**src/rtl/ddr3_wb_adapter.sv**
```systemverilog
// Wishbone classic slave bridging single-beat bursts onto a DDR3 controller's
// ping-pong write FIFO and read FIFO, with start-address/enable handshake.
module ddr3_wb_adapter #(
    parameter int ADDR_WIDTH = 28
) (
    input  logic                  clk,
    input  logic                  rst,
    input  logic                  i_wbs_cyc,
    input  logic                  i_wbs_stb,
    input  logic                  i_wbs_we,
    input  logic [31:0]           i_wbs_adr,
    input  logic [31:0]           i_wbs_dat,
    output logic [31:0]           o_wbs_dat,
    output logic                  o_wbs_ack,
    output logic [ADDR_WIDTH-1:0] write_address,
    output logic [ADDR_WIDTH-1:0] read_address,
    output logic                  write_en,
    output logic                  read_en,
    input  logic [1:0]            if_write_ready,
    output logic [1:0]            if_write_activate,
    input  logic [23:0]           if_write_fifo_size,
    output logic                  if_write_strobe,
    output logic [31:0]           if_write_data,
    input  logic                  if_starved,
    input  logic                  of_read_ready,
    output logic                  of_read_activate,
    input  logic [23:0]           of_read_size,
    output logic                  of_read_strobe,
    input  logic [31:0]           of_read_data
);

    typedef enum logic [2:0] {
        IDLE, WR_WAIT, WR_STREAM, WR_FLUSH, RD_WAIT, RD_STREAM, RD_ACK
    } state_t;

    state_t                  state, state_next;
    logic [23:0]             count, count_next;
    logic                    write_en_next, read_en_next, ack_next;
    logic                    wr_strobe_next, rd_strobe_next, rd_act_next;
    logic [1:0]              wr_act_next;
    logic [ADDR_WIDTH-1:0]   wr_addr_next, rd_addr_next;
    logic [31:0]             wr_data_next, rd_data_next;

    // Upper address bits are intentionally ignored.
    logic unused_adr;
    assign unused_adr = ^i_wbs_adr;

    always_ff @(posedge clk) begin
        if (rst) begin
            state             <= IDLE;
            count             <= '0;
            write_en          <= 1'b0;
            read_en           <= 1'b0;
            write_address     <= '0;
            read_address      <= '0;
            if_write_activate <= 2'b00;
            if_write_strobe   <= 1'b0;
            if_write_data     <= '0;
            of_read_activate  <= 1'b0;
            of_read_strobe    <= 1'b0;
            o_wbs_ack         <= 1'b0;
            o_wbs_dat         <= '0;
        end else begin
            state             <= state_next;
            count             <= count_next;
            write_en          <= write_en_next;
            read_en           <= read_en_next;
            write_address     <= wr_addr_next;
            read_address      <= rd_addr_next;
            if_write_activate <= wr_act_next;
            if_write_strobe   <= wr_strobe_next;
            if_write_data     <= wr_data_next;
            of_read_activate  <= rd_act_next;
            of_read_strobe    <= rd_strobe_next;
            o_wbs_ack         <= ack_next;
            o_wbs_dat         <= rd_data_next;
        end
    end

    always_comb begin
        state_next     = state;
        count_next     = count;
        write_en_next  = write_en;
        read_en_next   = read_en;
        wr_addr_next   = write_address;
        rd_addr_next   = read_address;
        wr_act_next    = if_write_activate;
        wr_strobe_next = 1'b0;
        wr_data_next   = if_write_data;
        rd_act_next    = of_read_activate;
        rd_strobe_next = 1'b0;
        ack_next       = 1'b0;
        rd_data_next   = o_wbs_dat;

        case (state)
            IDLE: begin
                if (i_wbs_cyc && i_wbs_stb) begin
                    if (i_wbs_we) begin
                        wr_addr_next  = i_wbs_adr[ADDR_WIDTH-1:0];
                        write_en_next = 1'b1;
                        state_next    = WR_WAIT;
                    end else begin
                        rd_addr_next  = i_wbs_adr[ADDR_WIDTH-1:0];
                        read_en_next  = 1'b1;
                        state_next    = RD_WAIT;
                    end
                end
            end
            WR_WAIT: begin
                if (!i_wbs_cyc) begin
                    wr_act_next = 2'b00;
                    state_next  = WR_FLUSH;
                end else if (if_write_activate == 2'b00 && if_write_ready != 2'b00) begin
                    wr_act_next = if_write_ready[0] ? 2'b01 : 2'b10;
                    count_next  = '0;
                    state_next  = WR_STREAM;
                end
            end
            WR_STREAM: begin
                // Losing cyc wins over everything: hand the partial half to the controller.
                if (!i_wbs_cyc) begin
                    wr_act_next = 2'b00;
                    state_next  = WR_FLUSH;
                end else if (count >= if_write_fifo_size) begin
                    wr_act_next = 2'b00;
                    state_next  = WR_WAIT;
                end else if (i_wbs_stb && i_wbs_we && !o_wbs_ack) begin
                    wr_data_next   = i_wbs_dat;
                    wr_strobe_next = 1'b1;
                    ack_next       = 1'b1;
                    count_next     = count + 24'd1;
                end
            end
            WR_FLUSH: begin
                if (if_starved && if_write_activate == 2'b00) begin
                    write_en_next = 1'b0;
                    state_next    = IDLE;
                end
            end
            RD_WAIT: begin
                if (!i_wbs_cyc) begin
                    read_en_next = 1'b0;
                    rd_act_next  = 1'b0;
                    state_next   = IDLE;
                end else if (of_read_ready && !of_read_activate) begin
                    rd_act_next = 1'b1;
                    count_next  = '0;
                    state_next  = RD_STREAM;
                end
            end
            RD_STREAM: begin
                if (!i_wbs_cyc) begin
                    read_en_next = 1'b0;
                    rd_act_next  = 1'b0;
                    state_next   = IDLE;
                end else if (count >= of_read_size) begin
                    rd_act_next = 1'b0;
                    state_next  = RD_WAIT;
                end else if (i_wbs_stb && !i_wbs_we) begin
                    rd_data_next   = of_read_data;
                    rd_strobe_next = 1'b1;
                    count_next     = count + 24'd1;
                    state_next     = RD_ACK;
                end
            end
            RD_ACK: begin
                if (!i_wbs_cyc) begin
                    read_en_next = 1'b0;
                    rd_act_next  = 1'b0;
                    state_next   = IDLE;
                end else begin
                    ack_next   = 1'b1;
                    state_next = RD_STREAM;
                end
            end
            default: state_next = IDLE;
        endcase
    end

endmodule

```
**config.mk**
```make
export PLATFORM = asap7
export DESIGN_NAME = ddr3_wb_adapter
export DESIGN_NICKNAME = d
export VERILOG_FILES = /design/src/rtl/ddr3_wb_adapter.sv
export SDC_FILE = /design/constraint.sdc
export NUM_CORES = 1
export LEC_CHECK = 0
export BUFFER_PORTS_ARGS = -buffer_cell BUFx2_ASAP7_75t_R
export CAP_MARGIN = 20
export CORE_ASPECT_RATIO = 2
export CORE_MARGIN = 1
export CORE_UTILIZATION = 47
export CORNER = TC
export CTS_CLUSTER_SIZE = 8
export DETAILED_ROUTE_END_ITERATION = 6
export PLACE_DENSITY = 0.74
export SLEW_MARGIN = 5
export SYNTH_ARGS = -nofsm -noshare
export SYNTH_HDL_FRONTEND = slang
export SYNTH_SLANG_ARGS = --single-unit
```
**constraint.sdc**
```tcl
# times in ps, capacitances in fF
create_clock -name clk -period 540 [get_ports clk]
set_input_delay 27 -clock clk [delete_from_list [all_inputs] [get_ports clk]]
set_output_delay 27 -clock clk [all_outputs]
set_load 0.5 [all_outputs]
```
-- Word-level counts from Yosys, hierarchy flattened
Cells that the tools add are included.
Widths: inputs -> output; s select.
- flip-flop bits (word level): 155
- input bits: 153
- muxes and demuxes: 50
- bitwise gates (word level): 6
- $add $sub $neg: 1
- equal/unequal tests: 27
- reduce and logical (&&, ||, !) cells: 31
- magnitude comparators: 2
- operators by type and width (operator ; count):
    $mux 24 ; 10
    $pmux 24 s4 ; 1
    $ge 24x24->1 ; 2
    $mux 3 ; 13
    $ne 2x2->1 const B ; 16
    $add 24x1->24 const B ; 1
    $pmux 3 s7 ; 1
    $reduce_and 4->1 ; 5
    $mux 1 ; 15
    $ne 3x3->1 const B ; 4
    $reduce_and 11->1 ; 1
    $mux 2 ; 5
    $eq 3x3->1 const B ; 3
    $reduce_and 3->1 ; 3
    $reduce_bool 2->1 ; 4
    $logic_and 1x1->1 ; 7
    $eq 3x2->1 const B ; 2
    $not 1->1 ; 6
    $pmux 1 s2 ; 3
    $reduce_and 6->1 ; 1
    $ne 4x4->1 const B ; 1
    $pmux 2 s2 ; 1
    $reduce_bool 4->1 ; 1
    $reduce_or 4->1 ; 1
    other kinds (8) ; 10

-- Depth between registers and ports, before layout
Gate-level depths: netlist of the first run.
- depth in word-level cells: 6
- gate-level depth with buffers: 10

-- Worst setup path before layout of the first run
OpenSTA, ideal clock, no wires.
- path type: register to register
- start: register count[1]
- end: register count[23]
- slack: 160.3 ps
- arrival time: 358.4 ps
- cell stages (with the launch flop): 9
- path through: DFFHQNx1 BUFx6f OR3x2 OR5x1 OR5x1 BUFx3 OR4x1 OR4x1 OAI22x1
- cells in the longest elaborated chain, start to end: 5
- ends and longest elaborated chain (what ; RTL line ; text):
    start, declared ; 37 ; logic [23:0] count, count_next;
    start signal, assigned ; 65 ; count <= count_next;
    $add 24x1->24 ; 131, 162 ;
    $mux 24 (on tied branches) ; 159, 127 ;
    $mux 24 (on tied branches) ; 156, 124 ;
    $mux 24 (on tied branches) ; 152, 121 ;
    $pmux 24 s4 ; 95 ; case (state)
Several ways; a longest one is shown, not always the timed one. The select of a mux whose other input is x is not followed.
A chain may end at the register's enable or synchronous reset.

-- Final worst setup path of the first run
- start: register count[20]
- end: register count[23]
Same word-level chain as after synthesis.

==> results of run 1 <==
path summary, 6_finish.rpt:
check                     from              endpoint  slack (ps)
max                  count[20]             count[23]          83
min reg2reg           write_en              write_en          69
min          if_write_ready[0]  if_write_activate[0]           9
max reg2reg          count[20]             count[23]          83
critical path, delay by kind of cell (launching register included):
family / cells / cell delay (ps)
simple gates: 3 / 149
compound gates: 3 / 117
xor+xnor: 1 / 50
buf+inv: 1 / 42
flops: 1 / 80
synthesized netlist by cell type, types with 2 or more instances:
cell type             number
AND2x2_ASAP7_75t_R        19
AND3x1_ASAP7_75t_R        13
AND4x1_ASAP7_75t_R        28
AO211x2_ASAP7_75t_R        2
AO21x1_ASAP7_75t_R       131
AO221x1_ASAP7_75t_R        3
AO22x1_ASAP7_75t_R         3
AO31x2_ASAP7_75t_R         2
AO32x1_ASAP7_75t_R         3
AOI211x1_ASAP7_75t_R       2
AOI21x1_ASAP7_75t_R        6
BUFx2_ASAP7_75t_R         66
BUFx3_ASAP7_75t_R         13
BUFx4f_ASAP7_75t_R         3
DFFHQNx1_ASAP7_75t_R     155
INVx1_ASAP7_75t_R        165
MAJx2_ASAP7_75t_R          9
NAND2x1_ASAP7_75t_R       20
NOR2x1_ASAP7_75t_R         9
NOR3x1_ASAP7_75t_R         3
OA211x2_ASAP7_75t_R      129
OA21x2_ASAP7_75t_R         5
OA22x2_ASAP7_75t_R        10
OA31x2_ASAP7_75t_R         3
OAI21x1_ASAP7_75t_R       17
OAI22x1_ASAP7_75t_R       25
OR2x2_ASAP7_75t_R         42
OR3x1_ASAP7_75t_R         30
OR4x1_ASAP7_75t_R         24
OR5x1_ASAP7_75t_R          8
XNOR2x2_ASAP7_75t_R       20
per-layer routing:
layer | global-route usage [%] | vias to the layer above | routed length, um
M7 | 0 | - | 0
M6 | 0 | 0 | 0
M5 | 4.14 | 0 | 152
M4 | 3.56 | 153 | 308
M3 | 27.4 | 663 | 1760
M2 | 23.4 | 5728 | 1070
M1 | - | 4260 | -
cell type report:
class	count	area, um^2	area share, %
Multi-Input combinational cell	574	62.0	38.1
Timing Repair Buffer	482	35.6	21.9
Tap cell	166	4.84	2.98
Sequential cell	155	45.2	27.8
Clock buffer	23	6.46	3.97
Clock inverter	9	1.28	0.789
Inverter	165	7.23	4.45
cells by family (layout without fill, tap and decap cells):
group | count (synthesis) | in the layout | share of synthesized area [%]
xor gates and xnor gates | 20 | 20 | 2.65
buffers and inverters | 248 | 679 | 11.3
adders and majority gates | 9 | 9 | 0.977
and+or+nand+nor | 200 | 200 | 15.7
AOI/OAI and AO/OA | 345 | 345 | 32.0
DFF | 155 | 155 | 37.4
flip-flops by register name, indices dropped and copies added (netlist names):
register           count
o_wbs_dat             32
o_wbs_ack              1
of_read_strobe         1
if_write_activate      2
of_read_activate       1
write_address         28
if_write_strobe        1
count                 24
if_write_data         32
state                  3
read_en                1
write_en               1
read_address          28
what timing repair did:
action / CTS / global route
endpoints found under the hold margin: 124 / 0
hold buffers: 187 / 0
setup buffers: 0 / 0
where the power goes:
part / leakage (nW) / internal (mW) / switching [mW]
Sequential: 34.1 / 0.389 / 0.0113
Clock: 11.1 / 0.261 / 0.159
Combinational: 115 / 0.171 / 0.164
Total: 160 / 0.821 / 0.334
per-stage QoR:
step | instance area, um^2 | power [mW] | hold slack, ps | utilization [%]
final | 163 | 1.16 | 9.08 | 64.3
after global routing | 163 | 1.19 | 6.41 | 64.3
after CTS | 163 | 1.16 | 4.68 | 64.3
after detailed placement | 141 | 0.721 | 62.9 | 55.8
after global placement | 141 | 0.719 | 62.7 | 55.8
after floorplan | 121 | 0.655 | 43.1 | -
==> impl.org, run 1 <==
** Logic synthesis
- Top cell type's share of synthesized area :: 37.4%
- The number of different library cells used by synthesis comes to 40.
- For this run, the register share of the synthesized area comes to 37.4%.
- Among all flip-flop cells after synthesis, the most frequent one is DFFHQNx1_ASAP7_75t_R.
- Nets in the synthesized netlist :: 1130
- Largest cells by area after synthesis :: DFFHQNx1_ASAP7_75t_R (37%), OA211x2_ASAP7_75t_R (12%), AO21x1_ASAP7_75t_R (9.5%)
- Post-Syn Area :: 121 um^2
- Cell count after synthesis :: 977
- Count of warnings emitted by yosys :: 1
- After synthesis the netlist holds a flip-flop and latch count of 155.
- Share of synthesized registers carrying an async set or reset :: 0%
- Summed over all instances, the cell type with the most area after synthesis is DFFHQNx1_ASAP7_75t_R.
- Synthesized area per cell :: 0.124 um^2

** GRT
- Entering global routing, the biggest net connects 58 pins.
- Number of global-route vias before repair :: 10400
- Overall fraction of global-route tracks in use :: 12.1%
- The first global-routing pass estimated 5170 um of wire.
- Global routing finished with a remaining overflow of 0.

** Floorplanning
- Starting density of the core :: 47.8%
- Width of the die :: 13.3 um
- 281 I/O pins were placed.
- The die is 24.7 um tall.
- The die covers 329 um^2.
- Core Footprint :: 253 um^2
- Cell row count :: 83

** STA
- Max Clock Freq :: 2190 MHz
- The count of endpoints failing hold in the final timing report was 0.
- Setup TNS :: 0 ps
- Setup violations remaining at the end of the flow were counted as 0.
- Setup repair after global routing missed its margin :: no
- Final slew viol count :: 0
- Clock period minus worst slack :: 457 ps
- In the post-route analysis, the smallest setup slack over all paths is 82.7 ps.
- For the pin with the worst max-slew slack, the measured transition is 209 ps.
- Post-route clock period utilization :: 84.7%
- Measured against its own limit, the worst slew margin works out to 34.7%.
- Clk_skew :: 9.41 ps

** Drt
- In this run the remaining antenna-violating nets after routing total 0.
- Average via count per standard cell :: 6.86
- Summed over all layers, the routed wires come to 3290 um.
- In the routed design, unresolved DRC markers number 0.
- Dividing the detail-routed wire length by the instance count gives 2.09 um.
- For this block, the initial DRC count from the detailed router was 231.
- The first detailed-routing pass ran for 4 iterations.
- Count of vias placed by the detailed router :: 10800

** Critical path
- Endpoint class of the critical path :: register
- The setup path with the least slack is of type register to register.
- Critical Path Slowest Stage Cell :: DFFHQNx1_ASAP7_75t_R
- R2r worst-path depth :: 8
- CP Launch Type :: register
- Largest fanout of any net on the critical path :: 25
- Data on the critical path arrives at its endpoint at 527 ps.
- Crit path largest cell delay :: 80 ps
- Cell breakdown of the critical path :: XNOR2x2 > OR4x1 > OR3x1 > AO22x1 > AO31x2 > NAND3x2 > BUFx6f > OAI22x1
- Data required time at the worst endpoint :: 610 ps

** Placement
- At the end of routability-driven placement, the weighted congestion stood at 0.548.
- During placement, the flow inserted port buffers numbering 276.
- Dpl ws :: 96.5 ps
- Counting tap cells, the placed design contains a total of 1355 instances.
- The HPWL after detailed placement is 2340 um.

** Cells and area
- The filler cells instantiated in the layout total 1318.
- Leaving out fill and tap cells, the most frequent cells in the layout are BUFx2_ASAP7_75t_R (464), INVx1_ASAP7_75t_R (164), DFFHQNx1_ASAP7_75t_R (155).
- For this run, the number of standard cells in the final layout without fillers is 1574.
- Relative area change from synthesis to final layout :: 34.5%
- Final nets :: 1548
- 0 antenna diodes ended up in the layout.
- The library cell used most frequently in the layout, excluding fill and tap cells, is BUFx2_ASAP7_75t_R.
- Share of post-route cells with drive strength above 1 :: 54.0%

** Clock network
- CTS Sinks :: 155
- Number of gates given a new drive strength after cts :: 0
- CTS tree :: built
- H-tree depth reported by CTS :: 4
- Clock latency on the worst-skew pair :: 82 ps
- Clock edge transition at the registers on the reported setup and hold paths :: 13 ps
- Worst-case clock buffer depth :: 2
- Root cell of the clock tree :: BUFx8_ASAP7_75t_R
- Buffers inserted during clock tree synthesis total 17.

** Power
- Worst vdd ir :: 7.32 mV
- Power density over the cells :: 7110 nW/um^2
- Leakage power :: 160 nW

** Worst hold path
- Hold Path Cell Cnt :: 5
- The tightest min-delay check is of the primary input to register type.

** Status
- The flow ran to the end, and the final reports show no timing, DRC or antenna violations.

** Flow run
- Across the run, the number of max-cap violations was 0.
No activity file was read; power rests on OpenSTA's default activity.
==> inputs of run 2 (changes only) <==
--- a/config.mk
+++ b/config.mk
@@ -13,7 +13,7 @@
 export CORNER = TC
 export CTS_CLUSTER_SIZE = 8
 export DETAILED_ROUTE_END_ITERATION = 6
-export PLACE_DENSITY = 0.74
+export PLACE_DENSITY = 0.77
 export SLEW_MARGIN = 5
 export SYNTH_ARGS = -nofsm -noshare
 export SYNTH_HDL_FRONTEND = slang
==> constraint.sdc (replaced) <==
# times in ps, capacitances in fF
create_clock -name clk -period 404 [get_ports clk]
set_input_delay 20.2 -clock clk [delete_from_list [all_inputs] [get_ports clk]]
set_output_delay 20.2 -clock clk [all_outputs]
set_load 0.5 [all_outputs]
==> impl.org, run 2 (synthesis gave the netlist of run 1 again) <==
** Status
- The flow ran to the end, and the final reports show no timing, DRC or antenna violations.

** Cells and area
- Post-Route Utilization :: 65.7%
- Share of post-route cells with drive strength above 1 :: 55.0%
- The library cells used most frequently in the layout, excluding fill and tap cells, are BUFx2_ASAP7_75t_R (466), INVx1_ASAP7_75t_R (164), DFFHQNx1_ASAP7_75t_R (155).
- In the final design database the tool counted 1579 nets.
- Most common cell after layout, fill and taps aside :: BUFx2_ASAP7_75t_R
- Antenna diode count :: 0
- From synthesis to final layout, the design area changed by 37.6%.
- Number of filler cells placed in the layout :: 1214
- Final cell count without fillers :: 1605
- Area of all placed cells without fillers :: 166 um^2
- Registers with the most flip-flops :: if_write_data: 32 flops, o_wbs_dat: 32 flops

** STA
- Clk_skew :: 7.10 ps
- Final hold slack :: 6.24 ps
- Post-route clock period utilization :: 98.8%
- In the post-route analysis, the smallest setup slack over all paths is 4.71 ps.
- Setup repair after global routing left no endpoint under its margin.
- Measured against its own limit, the worst slew margin works out to 32.3%.
- Setup TNS :: 0 ps
- Final setup vio count :: 0
- Slew at the pin closest to its max-slew limit :: 217 ps
- The number of max-slew violations in the final report came to 0.
- For this run, the top clock speed supported by timing is 2500 MHz.
- Counting I/O delays and the setup requirement, the final critical path takes 399 ps.
- The count of endpoints failing hold in the final timing report is 0.

** Clock network
- Once the clock tree was built, the setup fixing pass inserted 0 buffers.
- Number of gates given a new drive strength after cts :: 0
- Clock tree synthesis inserted a total of 17 buffers.
- Clock-pin slew was measured on the worst setup and hold paths at 13 ps.
- Worst-case clock buffer depth :: 2
- In this run the number of H-tree levels came out at 4.
- CTS placed an instance of BUFx8_ASAP7_75t_R at the clock tree root.
- Buffers inserted to repair hold after CTS numbered 189.
- Clock latency on the worst-skew pair :: 80 ps
- CTS Sinks :: 155
- TritonCTS built the clock tree.

** Critical path
- The worst setup path is of the register to register kind.
- Cell breakdown of the critical path :: XNOR2x2 > OR5x1 > OR5x1 > AO21x1 > AND3x2 > BUFx6f > AO21x1 > OA211x2
- For this design, the slowest cell found on the critical path is DFFHQNx1_ASAP7_75t_R.
- The worst setup path is launched from a register.
- In this run the worst path has a maximum fanout of 33.
- STA classifies the critical path endpoint as a register.
- Worst path arrival time :: 469 ps
- STA puts the critical path data required time at 474 ps.
- Crit path largest cell delay :: 65 ps
- Largest delay share family, worst path :: simple AND/OR/NAND/NOR gates
- Worst path bufs/invs :: 1

** Power
- For this design the static power due to leakage is 169 nW.
- VDD sags by at most 10.7 mV.
- The design draws 1.63 mW.
- Power density over the cells :: 9830 nW/um^2

** Drt
- Detailed-routed wire length on M4 :: 325 um
- For this block, the routed nets add up to 3360 um of wire.
- Drt wl/cell :: 2.10 um
- Dividing the detail-routed via count by the number of cells gives 6.88.
- For this block, wires on M2 add up to 1030 um.
- Post-DRT Antenna Nets :: 0
- Count of vias placed by the detailed router :: 11000
- M3 wire len :: 1840 um
- Before antenna repair, the detailed router went through 4 iterations.
- After detailed routing, the number of remaining DRC violations is 0.
- Number of DRC violations after detailed-routing iteration 0 :: 213

** GRT
- M3 Use GR :: 28.4%
- Maximum number of pins on one net before global-route repair :: 57
- The first global-routing pass estimated 5210 um of wire.
- M2 global-route usage :: 22.5%
- Global routing consumed, on the M4 layer, 3.71% of the routing resources.
- Grt total ovfl :: 0
- Global routing used 12.3% of the available tracks.
- M3 is the most crowded layer.
- The number of global-route vias before repair was 10600.

** Floorplanning
- Width of the die :: 13.3 um
- Core Footprint :: 253 um^2
- Cell row count :: 83
- Top-Level Pins :: 281
- The die covers 329 um^2.
- In this run the vertical extent of the chip is 24.7 um.
- For this configuration, the core starts out at a cell density of 47.8%.

** Placement
- The count of buffers added on input and output ports is 276.
- Dpl ws :: 9.86 ps
- Once placement finished, the instance area stood at 144 um^2.
- DPL Wire Length :: 2440 um
- Including well taps, the total number of placed cells is 1384.
- Placer Congestion :: 0.543

** Flow run
- Count of max-cap constraint violations :: 0

** Worst hold path
- Hold WC Path Type :: primary input to register
## run 2: cell types whose count changed in the layout (fill, tap and decap cells not counted)
cell / before / now
INVx5_ASAP7_75t_R: 3 / 2
BUFx6f_ASAP7_75t_R: 3 / 7
BUFx2_ASAP7_75t_R: 464 / 466
BUFx4f_ASAP7_75t_R: 2 / 1
BUFx10_ASAP7_75t_R: 2 / 3
INVx3_ASAP7_75t_R: 3 / 2
CKINVDCx5p33_ASAP7_75t_R: 2 / 0
BUFx3_ASAP7_75t_R: 16 / 41
BUFx24_ASAP7_75t_R: 1 / 4
INVx8_ASAP7_75t_R: 0 / 1
## run 2: final cells by class
cell class / count / area [um^2] / area share [%]
timing repair buffer: 513 / 38.5 / 23.2
sequential: 155 / 45.2 / 27.2
clock inverter: 6 / 0.612 / 0.368
clock buffer: 26 / 7.86 / 4.73
inverter: 165 / 7.23 / 4.35
multi-input combinational: 574 / 62.0 / 37.3
tap: 166 / 4.84 / 2.91
## run 2: where the power goes
group | total [mW] | internal (mW) | switching [mW]
logic | 0.463 | 0.238 | 0.224
registers | 0.535 | 0.521 | 0.0146
clock network | 0.637 | 0.424 | 0.212
## run 2: final timing paths
kind | start | endpoint | slack, ps | cells after the start
worst max-delay path | count[20] | if_write_data[4] | 5 | 8
worst min-delay path | of_read_data[27] | o_wbs_dat[27] | 6 | 4
worst max register to register | count[20] | if_write_data[4] | 5 | 8
worst min register to register | of_read_activate | of_read_activate | 66 | 1
## run 2: worst min-delay path: stages
cell and delay [ps]:
BUFx2_ASAP7_75t_R 15, BUFx2_ASAP7_75t_R 17, BUFx2_ASAP7_75t_R 17, OA211x2_ASAP7_75t_R 30
## run 2: routing by layer
layer	part of all wire, %	vias to the layer above
M2	31	5797
M5	4.9	0
M7	0	-
M3	55	765
M1	-	4322
M6	0	0
M4	9.7	159
==> inputs of run 3 (changes only) <==
--- a/config.mk
+++ b/config.mk
@@ -9,11 +9,11 @@
 export CAP_MARGIN = 20
 export CORE_ASPECT_RATIO = 2
 export CORE_MARGIN = 1
-export CORE_UTILIZATION = 47
+export CORE_UTILIZATION = 48
 export CORNER = TC
 export CTS_CLUSTER_SIZE = 8
 export DETAILED_ROUTE_END_ITERATION = 6
-export PLACE_DENSITY = 0.77
+export PLACE_DENSITY = 0.78
 export SLEW_MARGIN = 5
 export SYNTH_ARGS = -nofsm -noshare
 export SYNTH_HDL_FRONTEND = slang
==> constraint.sdc (replaced) <==
# times in ps, capacitances in fF
create_clock -name clk -period 404 [get_ports clk]
set_input_delay 80.8 -clock clk [delete_from_list [all_inputs] [get_ports clk]]
set_output_delay 80.8 -clock clk [all_outputs]
set_load 0.5 [all_outputs]
==> impl.org, run 3 (synthesis gave the netlist of run 1 again) <==
** Clock network
- CTS buffer count :: 17
- After clock tree synthesis, the clock-pin slew on the worst setup and hold paths is 15 ps.
- Counting every sink on the clock net gives 155.
- Worst-case clock buffer depth :: 2
- CTS tree :: built
- Clock latency on the worst-skew pair :: 82 ps
- Root cell of the clock tree :: BUFx8_ASAP7_75t_R
- In this run the post-CTS setup repair buffer count came out at 0.
- Hold buffers post-CTS :: 0
- The H-tree was split into 4 levels.

** Critical path
- STA puts the critical path data required time at 474 ps.
- Critical path type :: register to register
- Crit path largest cell delay :: 61 ps
- At the worst endpoint, the arrival time is 463 ps.
- Endpoint class of the critical path :: register
- For this design, the slowest cell found on the critical path is OR5x1_ASAP7_75t_R.
- Cell breakdown of the critical path :: XNOR2x2 > OR5x1 > OR5x1 > AO21x1 > AND3x2 > BUFx6f > AO21x1 > OA211x2
- The worst setup path is launched from a register.
- The worst register-to-register path begins at count[20].
- Along the worst path, the maximum fanout reaches 29.
- Tracing the worst setup path back leads to its startpoint at count[20].

** Floorplanning
- Row generation in the floorplan step produced 82 rows.
- Measured along the x axis, the die boundary spans 13.2 um.
- Die Area :: 323 um^2
- The die is 24.4 um tall.
- Once the floorplan was initialized, standard cells occupied 48.8% of the core.
- 281 I/O pins were placed.
- The total area inside the core boundary comes to 247 um^2.

** Cells and area
- In the final layout, the multi-input gates occupy 62.0 um^2.
- Most common cell after layout, fill and taps aside :: BUFx2_ASAP7_75t_R
- Register area :: 45.2 um^2
- The area growth from synthesis to layout is 27.2%.
- The layout has 1291 filler cells.
- After the flow finishes, the layout carries non-filler instances totaling 1423.
- Registers with the most flip-flops :: if_write_data: 32 flops, o_wbs_dat: 32 flops
- 0 antenna diodes ended up in the layout.
- Share of post-route cells with drive strength above 1 :: 48.7%
- In the final design database the tool counted 1399 nets.
- Post-Route Utilization :: 62.1%
- Most used cells in the layout excluding fill and tap cells :: BUFx2_ASAP7_75t_R (277), INVx1_ASAP7_75t_R (164), DFFHQNx1_ASAP7_75t_R (155)

** Drt
- After detailed routing, the M4 layer carries 275 um of wire.
- DRC :: 0
- Average via count per standard cell :: 7.07
- The first detailed-routing pass took 4 iterations.
- M3 wire len :: 1660 um
- Drt wl/cell :: 2.21 um
- The highest layer touched by signal routing is M5.
- Post-DRT Antenna Nets :: 0
- Wires add up to 3140 um.
- Number of DRC violations after detailed-routing iteration 0 :: 184
- M2 Routed Length :: 985 um
- Count of vias placed by the detailed router :: 10100

** Power
- Switching power :: 454 uW
- Internal power comes to 1.15 mW.
- Sequential cells burn 33.2% of the power.
- Fraction of power spent switching nets :: 28.2%
- Dividing total power by cell area gives a power density of 10500 nW/um^2.
- The analysis attributes to cell leakage a power of 159 nW.
- Power share of the clock group :: 39.7%
- Per report_power, the combinational group accounts for 27.0% of the total.
- Total power consumption of the routed design :: 1.61 mW
- Worst vdd ir :: 7.32 mV

** GRT
- First-pass GRT wire length :: 4830 um
- Overall fraction of global-route tracks in use :: 11.7%
- Maximum number of pins on one net before global-route repair :: 111
- Global routing finished with a remaining overflow of 0.
- Number of global-route vias before repair :: 9648

** STA
- For the final database, setup skew stands at 8.02 ps.
- Setup violations remaining at the end of the flow were counted as 0.
- Based on the critical path, the design can be clocked at up to 2550 MHz.
- Clock period minus worst slack :: 393 ps
- The count of endpoints failing hold in the final timing report was 0.
- The number of max-slew violations in the final report was 0.
- For the final routed database, the setup TNS stands at 0 ps.
- For the pin with the worst max-slew slack, the measured transition is 206 ps.
- Worst rel slew slack :: 35.6%
- The worst path uses 97.2% of the clock period.
- Setup slack closes at 11.2 ps.
- Setup repair after global routing missed its margin :: no

** Worst hold path
- Hold WC Path Type :: primary input to register
- In this run the most critical hold path is launched from i_wbs_dat[3].

** Placement
- Counting tap cells, the placed design contains a total of 1391 instances.
- The count of buffers added on input and output ports is 276.
- Prior to clock tree synthesis, the placed netlist has a worst setup slack of -19.3 ps.
- Summed over all nets, the half-perimeter wirelength after detailed placement is 2410 um.
- Placer Congestion :: 0.539

** Flow run
- Count of max-cap constraint violations :: 0

** Status
- The flow ran to the end, and the final reports show no timing, DRC or antenna violations.
## run 3: worst max-delay path, delay by kind of cell (launching register included)
family	cells	cell delay, ps
AOI/OAI and AO/OA	3	101
and+or+nand+nor	3	144
buffers and inverters	1	30
xor gates and xnor gates	1	40
DFF	1	60
## run 3: final cells by class
type	instances	area share [%]
tap	164	3.11
sequential	155	29.4
multi-input combinational	574	40.3
inverter	165	4.70
timing repair buffer	333	16.8
clock inverter	8	0.749
clock buffer	24	4.90
## run 3: repair_timing
item / 4_1_cts / 5_1_grt
endpoints found under the setup margin: 0 / 25
resized for setup: 0 / 1
hold endpoints to repair: 0 / 0
## run 3: power groups by stage
stage	logic [mW]	registers (mW)	clock network (mW)
2_1_floorplan	0.329	0.546	0
3_3_place_gp	0.429	0.548	0
3_5_place_dp	0.431	0.548	0
4_1_cts	0.434	0.535	0.644
5_1_grt	0.454	0.536	0.655
6_report	0.435	0.534	0.639
## run 3: final timing paths
kind                        to  slack [ps]  depth (start not counted)
max          if_write_data[21]          11                          8
min           if_write_data[3]          31                          2
max reg2reg  if_write_data[21]          11                          8
min reg2reg   of_read_activate          65                          1
## run 3: per-layer routing
| layer | vias up | GRT usage, % |
|---|---|---|
| M7 | - | 0 |
| M6 | 0 | 0 |
| M5 | 0 | 5.65 |
| M4 | 174 | 4.19 |
| M3 | 642 | 26.5 |
| M2 | 5284 | 20.5 |
| M1 | 3962 | - |
## run 3: per-stage QoR
step	cell area (um^2)	hold WS [ps]
6_report	154	31.2
5_1_grt	154	28.4
4_1_cts	154	28.6
3_5_place_dp	145	64.9
3_3_place_gp	145	66.4
2_1_floorplan	121	62.3
